`config.mk`:
```
export PLATFORM = ihp-sg13g2
export DESIGN_NAME = traffic_light_controller
export DESIGN_NICKNAME = d
export VERILOG_FILES = /design/src/rtl/traffic_light_pkg.sv /design/src/rtl/traffic_light_controller.sv
export SDC_FILE = /design/constraint.sdc
export NUM_CORES = 1
export LEC_CHECK = 0
export BUFFER_PORTS_ARGS = -buffer_cell sg13g2_buf_2
export CAP_MARGIN = 10
export CORE_AREA = 25 25 88 91
export DETAILED_ROUTE_END_ITERATION = 10
export DIE_AREA = 0 0 113 116
export GPL_TIMING_DRIVEN = 0
export PLACE_DENSITY = 0.35
export SLEW_MARGIN = 20
export SYNTH_ARGS = -nofsm -noshare
export SYNTH_HDL_FRONTEND = slang
export SYNTH_SLANG_ARGS = --single-unit
```
`constraint.sdc`:
```
create_clock -name clk -period 1 [get_ports clk]
set_clock_uncertainty 0.2 [all_clocks]
set_input_delay 0.3 -clock clk [delete_from_list [all_inputs] [get_ports clk]]
set_output_delay 0.3 -clock clk [all_outputs]
set_load 0.01 [all_outputs]
```
`src/rtl/traffic_light_pkg.sv`:
```
// Shared definitions for the four-way intersection signal controller.
// Latency: n/a (constants and types only).
// Backpressure: n/a.
//
// Lamp codes are one-hot {red, yellow, green}. The phase enum order is the
// service order. Each green phase is followed by the yellow phase of the same
// approach, and the last phase wraps back to the first.
package traffic_light_pkg;

  localparam logic [2:0] RED    = 3'b100;
  localparam logic [2:0] YELLOW = 3'b010;
  localparam logic [2:0] GREEN  = 3'b001;

  // Bit 0 of a phase is set for yellow phases and clear for green phases.
  // Bits 2:1 give the approach index: S=0, E=1, N=2, W=3.
  typedef enum logic [2:0] {
    S_G = 3'd0,
    S_Y = 3'd1,
    E_G = 3'd2,
    E_Y = 3'd3,
    N_G = 3'd4,
    N_Y = 3'd5,
    W_G = 3'd6,
    W_Y = 3'd7
  } phase_t;

  localparam int DEF_GREEN_CYCLES  = 7;
  localparam int DEF_YELLOW_CYCLES = 2;

endpackage

```
`src/rtl/traffic_light_controller.sv`:
```
// Four-way round-robin signal controller (S, E, N, W), each slot green then yellow.
// Latency: lamps are a combinational Moore decode of the phase register; phases advance on dwell expiry.
// Backpressure: none, free-running timer with no inputs besides clk/rst.
//
// Ports:
//   clk      system clock, all state updates on the rising edge
//   rst      synchronous active-high reset: returns to South green, count 0
//   light_S  South lamps {red, yellow, green}
//   light_E  East lamps, same encoding
//   light_N  North lamps, same encoding
//   light_W  West lamps, same encoding
// GREEN_CYCLES and YELLOW_CYCLES are legal in the range 1..16.
module traffic_light_controller
  import traffic_light_pkg::*;
#(
  parameter int GREEN_CYCLES  = DEF_GREEN_CYCLES,
  parameter int YELLOW_CYCLES = DEF_YELLOW_CYCLES
) (
  input  logic       clk,
  input  logic       rst,
  output logic [2:0] light_S,
  output logic [2:0] light_E,
  output logic [2:0] light_N,
  output logic [2:0] light_W
);

  phase_t     ps;
  phase_t     ps_nxt;
  logic [3:0] count;
  logic [3:0] count_nxt;
  logic       dwell_done;

  // The dwell length can be 16, so it needs 5 bits. The count itself only
  // ever reaches dwell-1, which fits in 4 bits.
  function automatic logic [4:0] phase_dur(input phase_t p);
    if (p[0]) begin
      phase_dur = 5'(YELLOW_CYCLES);
    end else begin
      phase_dur = 5'(GREEN_CYCLES);
    end
  endfunction

  always_ff @(posedge clk) begin
    if (rst) begin
      ps    <= S_G;
      count <= '0;
    end else begin
      ps    <= ps_nxt;
      count <= count_nxt;
    end
  end

  always_comb begin
    ps_nxt     = ps;
    count_nxt  = count + 4'd1;
    dwell_done = ({1'b0, count} == (phase_dur(ps) - 5'd1));
    if (dwell_done) begin
      // The 3-bit add wraps W_Y back to S_G.
      ps_nxt    = phase_t'(ps + 3'd1);
      count_nxt = '0;
    end
  end

  always_comb begin
    light_S = RED;
    light_E = RED;
    light_N = RED;
    light_W = RED;
    case (ps)
      S_G:     light_S = GREEN;
      S_Y:     light_S = YELLOW;
      E_G:     light_E = GREEN;
      E_Y:     light_E = YELLOW;
      N_G:     light_N = GREEN;
      N_Y:     light_N = YELLOW;
      W_G:     light_W = GREEN;
      W_Y:     light_W = YELLOW;
      default: ;
    endcase
  end

endmodule

```
`ihp-sg13g2_excerpts/config.mk`:
```
# Some lines of ihp-sg13g2/config.mk
# A value set with ?= is a default, which the design's own settings replace.
export DONT_USE_CELLS += \
sg13g2_lgcp_1 \
sg13g2_sighold \
sg13g2_slgcp_1 \
sg13g2_dfrbp_2
export IO_PLACER_V ?= Metal2
export IO_PLACER_H ?= Metal3
export CORE_MARGIN ?= 17.5
export PLACE_DENSITY ?= 0.65
export MIN_ROUTING_LAYER    ?= Metal2
export MAX_ROUTING_LAYER    ?= Metal5
```
`ihp-sg13g2_excerpts/tech.lef`:
```
# Some lines of ihp-sg13g2/lef/sg13g2_tech.lef
LAYER Metal1
  TYPE ROUTING ;
  DIRECTION HORIZONTAL ;
  PITCH 0.42 ;
  WIDTH 0.16 ;
END Metal1
LAYER Metal2
  TYPE ROUTING ;
  DIRECTION VERTICAL ;
  PITCH 0.48 ;
  WIDTH 0.20 ;
END Metal2
LAYER Metal3
  TYPE ROUTING ;
  DIRECTION HORIZONTAL ;
  PITCH 0.42 ;
  WIDTH 0.20 ;
END Metal3
LAYER Metal4
  TYPE ROUTING ;
  DIRECTION VERTICAL ;
  PITCH 0.48 ;
  WIDTH 0.20 ;
END Metal4
LAYER Metal5
  TYPE ROUTING ;
  DIRECTION HORIZONTAL ;
  PITCH 0.42 ;
  WIDTH 0.20 ;
END Metal5
# Some lines of ihp-sg13g2/lef/sg13g2_stdcell.lef
SITE CoreSite
  CLASS CORE ;
  SIZE 0.48 BY 3.78 ;
END CoreSite
```
`ihp-sg13g2_excerpts/setRC.tcl`:
```
# Some lines of ihp-sg13g2/setRC.tcl
# Resistance in kohm and capacitance in pF, per um of wire. Final timing uses extracted values instead.
set_layer_rc -layer Metal2 -resistance 2.53519E-03 -capacitance 1.69121E-04
set_layer_rc -layer Metal3 -resistance 1.54329E-03 -capacitance 1.82832E-04
set_layer_rc -layer Metal4 -resistance 6.31424E-04 -capacitance 1.66454E-04
set_layer_rc -layer Metal5 -resistance 6.84051E-04 -capacitance 8.57431E-05
set_wire_rc -signal -resistance 2.07259E-03 -capacitance 1.73072E-04
set_wire_rc -clock -resistance 2.48603E-03 -capacitance 1.44812E-04
```
`ihp-sg13g2_excerpts/cells.lib`:
```
/* An excerpt, not the whole library; the values are those that the flow read. It holds, for a
   selection of cell families, the type with the most instances after synthesis. Some cells of the
   worst setup path after synthesis are included. Some of that path's arcs have their delay table,
   with only the index points near the path's slews and loads. The other tables are samples, cut to
   their first index points. Other cells, attributes and tables are omitted. */
/* ihp-sg13g2/lib/sg13g2_stdcell_typ_1p20V_25C.lib */
library (sg13g2_stdcell_typ_1p20V_25C) {
  delay_model : table_lookup;
  capacitive_load_unit (1,pf);
  leakage_power_unit : "1pW";
  time_unit : "1ns";
  voltage_unit : "1V";
  input_threshold_pct_fall : 50;
  input_threshold_pct_rise : 50;
  nom_temperature : 25;
  nom_voltage : 1.2;
  output_threshold_pct_fall : 50;
  output_threshold_pct_rise : 50;
  slew_lower_threshold_pct_fall : 20;
  slew_lower_threshold_pct_rise : 20;
  slew_upper_threshold_pct_fall : 80;
  slew_upper_threshold_pct_rise : 80;
  operating_conditions (sg13g2_stdcell_typ_1p20V_25C) {
    process : 1;
    temperature : 25;
    voltage : 1.2;
  }
  lu_table_template (TIMING_DELAY_7x7ds1) {
    variable_1 : input_net_transition;
    variable_2 : total_output_net_capacitance;
  }
  power_lut_template (passive_POWER_7x1ds1) {
    variable_1 : input_transition_time;
  }
  cell (sg13g2_a21oi_1) {
    area : 9.072;
    cell_leakage_power : 114.477;
    pin (Y) {
      direction : "output";
      function : "!((A1*A2)+B1)";
      max_capacitance : 0.3;
    }
    pin (A1) {
      direction : "input";
      capacitance : 0.00301392;
    }
    pin (A2) {
      direction : "input";
      capacitance : 0.00304949;
    }
    pin (B1) {
      direction : "input";
      capacitance : 0.00287829;
    }
  }
  cell (sg13g2_dfrbpq_1) {
    area : 48.9888;
    cell_leakage_power : 510.516;
    pin (Q) {
      direction : "output";
      function : "IQ";
      max_capacitance : 0.3;
      timing () {
        related_pin : "CLK";
        timing_sense : non_unate;
        timing_type : rising_edge;
        cell_fall (TIMING_DELAY_7x7ds1) {
          index_1 ("0.0186, 0.0966, 0.174");
          index_2 ("0.001, 0.0234, 0.039");
          values ( \
            "0.154285, 0.209118, 0.243731", \
            "0.191894, 0.246853, 0.281603", \
            "0.217177, 0.272107, 0.306819" \
          );
        }
      }
    }
    pin (CLK) {
      direction : "input";
      capacitance : 0.00276968;
      internal_power () {
        rise_power (passive_POWER_7x1ds1) {
          index_1 ("0.0186, 0.0966, 0.174");
          values ( \
            "0.0110468, 0.0106605, 0.0106869" \
          );
        }
      }
    }
    pin (D) {
      direction : "input";
      capacitance : 0.00141962;
    }
    pin (RESET_B) {
      direction : "input";
      capacitance : 0.00508666;
    }
    ff (IQ,IQN) {
      clear : "RESET_B'";
      clocked_on : "CLK";
      next_state : "D";
    }
  }
  cell (sg13g2_nand2b_1) {
    area : 9.072;
    cell_leakage_power : 128.618;
    pin (Y) {
      direction : "output";
      function : "!(!A_N*B)";
      max_capacitance : 0.3;
      timing () {
        related_pin : "A_N";
        timing_sense : positive_unate;
        timing_type : combinational;
        cell_fall (TIMING_DELAY_7x7ds1) {
          index_1 ("0.0186, 0.0966");
          index_2 ("0.001, 0.0234");
          values ( \
            "0.0626503, 0.158686", \
            "0.0948581, 0.191487" \
          );
        }
      }
    }
    pin (A_N) {
      direction : "input";
      capacitance : 0.00224218;
    }
    pin (B) {
      direction : "input";
      capacitance : 0.00302537;
    }
  }
  cell (sg13g2_nor2_1) {
    area : 7.2576;
    cell_leakage_power : 82.9235;
    pin (Y) {
      direction : "output";
      function : "!(A+B)";
      max_capacitance : 0.3;
      timing () {
        related_pin : "B";
        timing_sense : negative_unate;
        timing_type : combinational;
        cell_rise (TIMING_DELAY_7x7ds1) {
          index_1 ("0.0186, 0.0966, 0.174");
          index_2 ("0.001, 0.0234, 0.039");
          values ( \
            "0.0354437, 0.167884, 0.257977", \
            "0.0583183, 0.203188, 0.293381", \
            "0.0706742, 0.236449, 0.327929" \
          );
        }
      }
    }
    pin (A) {
      direction : "input";
      capacitance : 0.00304068;
    }
    pin (B) {
      direction : "input";
      capacitance : 0.00291906;
    }
  }
  cell (sg13g2_or2_1) {
    area : 9.072;
    cell_leakage_power : 114.895;
    pin (X) {
      direction : "output";
      function : "(A+B)";
      max_capacitance : 0.3;
    }
    pin (A) {
      direction : "input";
      capacitance : 0.00246875;
    }
    pin (B) {
      direction : "input";
      capacitance : 0.00229712;
    }
  }
}
```
== After elaboration in Yosys (flattened, before gate mapping) ==
Cells that the tools add are included.

* Register bits after elaboration: 7
* Input port bits: 2

* Mux-type cells: 5
* Add/sub/neg operators: 3
* Eq/ne operators: 8
* Reductions and logical operators: 2

{| class="wikitable"
|+ Operators with widths
! operator !! count
|-
| 3-bit case mux with 2 select lines || 4
|-
| 3-bit equality test (second input constant) || 4
|-
| 3-bit by 2-bit equality test with 1-bit output (second input constant) || 2
|-
| 4-bit by 5-bit equality test with 1-bit output || 1
|-
| 5-bit by 1-bit subtractor with 5-bit output (second input constant) || 1
|-
| 4-bit by 1-bit adder with 4-bit output (second input constant) || 1
|-
| 3-bit by 1-bit adder with 3-bit output (second input constant) || 1
|-
| 3-bit by 1-bit equality test with 1-bit output (second input constant) || 1
|-
| 3-bit zero test || 1
|-
| 3-bit two-way mux || 1
|-
| 2-bit OR reduction || 1
|}

== Longest topological paths before layout ==
* Depth after elaboration: 4
* Gate-level depth with buffers: 4

== Least setup slack after synthesis ==
Ideal clock, no wire load.

* Kind: register to output
* Start: register ps[1]
* End: output light_N[0]
* Required time: 0.500 ns
* Data arrival time: 0.452 ns
* Setup slack: 0.048 ns
* Cell stages (with the launch flop): 3
* Cells stage by stage: dfrbpq_1 > nand2b_1 > nor2_1

* Cells in the longest elaborated chain, start to end: 2
* Elaborated cells on any way between the ends: 3
* Those cells by class: eq/ne: 2; mux: 1

{| class="wikitable"
|+ Ends and longest elaborated chain
! what !! line !! text
|-
| start, declared || traffic_light_controller.sv:27 || <nowiki>phase_t ps;</nowiki>
|-
| start signal, assigned || traffic_light_controller.sv:48 || <nowiki>ps <= ps_nxt;</nowiki>
|-
| 3-bit equality test || traffic_light_controller.sv:69 || <nowiki>case (ps)</nowiki>
|-
| 3-bit case mux with 2 select lines * || traffic_light_controller.sv:69 ||
|-
| end, declared || traffic_light_controller.sv:23 || <nowiki>output logic [2:0] light_N,</nowiki>
|}

Every way passes the cells marked *; elsewhere a longest branch is shown, timed or not.

== Final worst setup path ==
* Start: register ps[1]
* End: output light_N[2]

The elaborated chain is that of the path after synthesis.

== Use of the excerpt's cells after synthesis ==
{| class="wikitable"
|+ Cells by type
! cell !! count !! area of all instances (um2)
|-
| nor2_1 || 12 || 87.1
|-
| dfrbpq_1 || 7 || 342.9
|-
| a21oi_1 || 4 || 36.3
|-
| nand2b_1 || 4 || 36.3
|-
| or2_1 || 3 || 27.2
|-
| types not in the excerpt (14) || 23 || 250.4
|-
| all cells || 53 || 780.2
|}

== Slew, load and delay along the worst setup path after synthesis ==
Ideal clock, no wire load.

* Kind: register to output
* Launch clock arrival: 0.0000 ns

{| class="wikitable"
|+ Arc by arc
! cell !! pins !! edge in and out !! input slew (ns) !! fanout !! load capacitance (pF) !! arc delay (ns) !! output arrival (ns)
|-
| dfrbpq_1 || CLK->Q || rise->fall || 0.0000 || 7 || 0.0184 || 0.1880 || 0.1880
|-
| nand2b_1 || A_N->Y || fall->fall || 0.0645 || 3 || 0.0157 || 0.1448 || 0.3328
|-
| nor2_1 || B->Y || fall->rise || 0.1055 || 1 || 0.0100 || 0.1189 || 0.4517
|}

* Data arrival time: 0.4517 ns
* Required time: 0.5000 ns
* Setup slack: 0.0483 ns

==> impl_metrics.env <==
export IMPL_path_clk_slew_ns=0.05
export IMPL_wire_per_inst_um=22.4
export IMPL_ys_seq_elements=7
export IMPL_maxCapViolations=0
export IMPL_cts_root_buf="buf_2"
export IMPL_worstPathArrival_ns=0.67
export IMPL_fin_util_pct=28.8
export IMPL_worst_ir_drop_vdd_uv=1580
export IMPL_antenna_found_initial=0
export IMPL_crit_fanout=5
export IMPL_synth_cell_types=19
export IMPL_r2r_end="ps[2]"
export IMPL_area_delta_synth_final_pct=48.1
export IMPL_p_leak_nw=182
export IMPL_rsz0062_at_grt="yes"
export IMPL_drv_slew=0
export IMPL_cts_buffers=3
export IMPL_synth_compound_gate_area_share_pct=8.60
export IMPL_stdcell_count=84
export IMPL_track_usage_pct=2.07
export IMPL_synth_xor_area_share_pct=1.86
export IMPL_finalCritPeriodShare_pct=117
export IMPL_hp_class="in2reg"
export IMPL_nWellTaps=0
export IMPL_hold_viol=0
export IMPL_die_w_um=113
export IMPL_drive_gt1_share_pct=41.7
export IMPL_cts_htree_levels=1
export IMPL_path_class="reg2out"
export IMPL_start_kind="register"
export IMPL_worst_pin_slew_ns=0.170
export IMPL_portBuffers=13
export IMPL_crit_required_ns=0.50
export IMPL_reg2reg_depth=5
export IMPL_wl_metal2_um=964
export IMPL_tritoncts="built"
export IMPL_vias=430
export IMPL_power_density_mw_per_mm2=498
export IMPL_gr_total_overflow=0
export IMPL_n_fill_cell=289
export IMPL_grt_max_degree=9
export IMPL_drt_iter0_markers=13
export IMPL_gp_congestion=0.542
export IMPL_rrSetupSlack_ns=-0.01
export IMPL_dieHeight_um=116
export IMPL_hold_slack_ns=0.0634
export IMPL_final_area_mm2=0.00116
export IMPL_io_pins=14
export IMPL_vias_per_cell=5.12
export IMPL_muxShareOfSynthArea_pct=4.65
export IMPL_synth_area_um2=780
export IMPL_max_slew_margin_pct=93.2
export IMPL_die_area_mm2=0.0131
export IMPL_drv_fanout=0
export IMPL_synth_top_cell_area_share_pct=44.0
export IMPL_cts_sinks=7
export IMPL_grt_pass1_vias=435
export IMPL_routed_wl_um=1880
export IMPL_rows=17
export IMPL_status="finished with violations"
export IMPL_synth_simple_area_share_pct=35.6
export IMPL_dp_slack_ns=-0.0921
export IMPL_ys_top_cells_by_area="dfrbpq_1 44%, nor2_1 11%, a21oi_1 4.7%"
export IMPL_synth_comb_area_leader="simple AND/OR/NAND/NOR gates"
export IMPL_place_inst=75
export IMPL_finalCriticalPeriod_ns=1.17
export IMPL_core_mm2=0.00401
export IMPL_grt_pass1_wl_um=2790
export IMPL_synth_top_area_cell="dfrbpq_1"
export IMPL_antennaDiodeCount=0
export IMPL_wl_metal3_um=906
export IMPL_cp_end_kind="primary output"
export IMPL_violations="negative setup slack"
export IMPL_ys_warn_count=1
export IMPL_drt_pass1_iter_count=3
export IMPL_postSynthCellCount=53
export IMPL_clk_latency_ns=0.15
export IMPL_syn_area_per_cell_um2=14.7
export IMPL_crit_path_start="ps[1]"
export IMPL_drc=0
export IMPL_clockBufferDepth=2
export IMPL_finalSetupViolCount=13
export IMPL_num_nets_final=87
export IMPL_critPathCapture="light_N[2]"
export IMPL_initial_utilization_pct=19.5
export IMPL_setup_slack_ns=-0.166
export IMPL_ant_nets=0
export IMPL_ys_seq_area_share_pct=44.0
export IMPL_wl_metal4_um=7
export IMPL_r2r_start="ps[0]"
export IMPL_max_freq_mhz=858
export IMPL_cts_hold_fix_buffers=0
export IMPL_dp_hpwl_um=1380
export IMPL_placed_area_um2=963
[Yosys cell counts (all sizes together)]
cell type / count
nor2: 12
dfrbpq: 7
a21oi: 4
nand2b: 4
nor2b: 4
nor3: 3
or2: 3
inv: 2
mux2: 2
nand2: 2
nand3: 2
o21ai: 2
a21o: 1
buf: 1
nand3b: 1
nand4: 1
tiehi: 1
xor2: 1
[layout make-up]
cell class | count | area [um^2] | share of cell area, %
repair buffers | 21 | 254 | 22.0
tie cells | 7 | 50.8 | 4.40
clock inverters | 1 | 5.44 | 0.471
clock buffers | 3 | 27.2 | 2.35
multi-input cells | 42 | 432 | 37.4
inverters | 2 | 12.7 | 1.10
plain buffers | 1 | 23.6 | 2.04
flip-flops and latches | 7 | 350 | 30.3
[routing by layer]
layer / global-route usage (%) / vias to the layer above / part of all wire, %
Metal4: 0 / 0 / 0.37
Metal2: 5.06 / 195 / 51
Metal5: 0 / - / 0
Metal3: 3.39 / 2 / 48
Metal1: - / 233 / -
[kinds of logic (layout without fill, tap and decap cells)]
logic type	count (synthesis)	after routing
simple gates	32	32
xor+xnor	1	1
other cells	1	7
buf+inv	3	28
flops	7	7
mux	2	2
compound gates	7	7
[worst max-delay path: stages (launching register included)]
cell and delay [ns]:
dfrbpq_2 0.21, nand2b_2 0.13, buf_1 0.08, buf_2 0.08
[sequential cells by signal, indices dropped and copies added, names as in the netlist]
register  flops
count         4
ps            3
[cell usage in the layout (no fill, tap or decap), types with 2 or more instances in the layout]
cell type / instances
nand3_1: 2
a21oi_1: 4
nor2b_1: 4
nand2b_1: 2
nor2_2: 6
inv_1: 2
nor3_1: 2
buf_1: 5
dfrbpq_1: 3
dfrbpq_2: 4
nor2_1: 6
buf_2: 17
o21ai_1: 2
mux2_1: 2
or2_1: 3
buf_16: 2
tiehi: 7
nand2b_2: 2
[through the flow]
stage | power (mW) | TNS [ns]
2_1_floorplan | 0.424 | 0
3_3_place_gp | 0.435 | -0.121
3_5_place_dp | 0.438 | -0.492
4_1_cts | 0.577 | -1.73
5_1_grt | 0.596 | -2.35
6_report | 0.575 | -1.67
[repair_timing]
| item | CTS | global route |
|---|---|---|
| gates resized for setup | 13 | 13 |
| cloned | 0 | 0 |
| setup buffers | 3 | 3 |
| pin swaps | 6 | 5 |
| endpoints found under the setup margin | 15 | 15 |
[report_power, final]
group	total (mW)	switching, mW	internal, mW
Sequential	0.397	0.00768	0.389
Clock	0.136	0.0732	0.0624
Combinational	0.0422	0.0222	0.0200
Total	0.575	0.103	0.472
[how the worst min path moves through the flow]
stage	startpoint	end	slack, ns	depth (start not counted)
final	rst	count[3]	0.06	2
after detailed placement	count[0]	count[3]	0.15	3
after floorplan	count[0]	count[0]	0.12	1
after global routing	rst	count[3]	0.07	2
after CTS	rst	count[3]	0.06	2
after global placement	count[2]	count[2]	0.15	2
No activity file was read; power rests on OpenSTA's default activity.
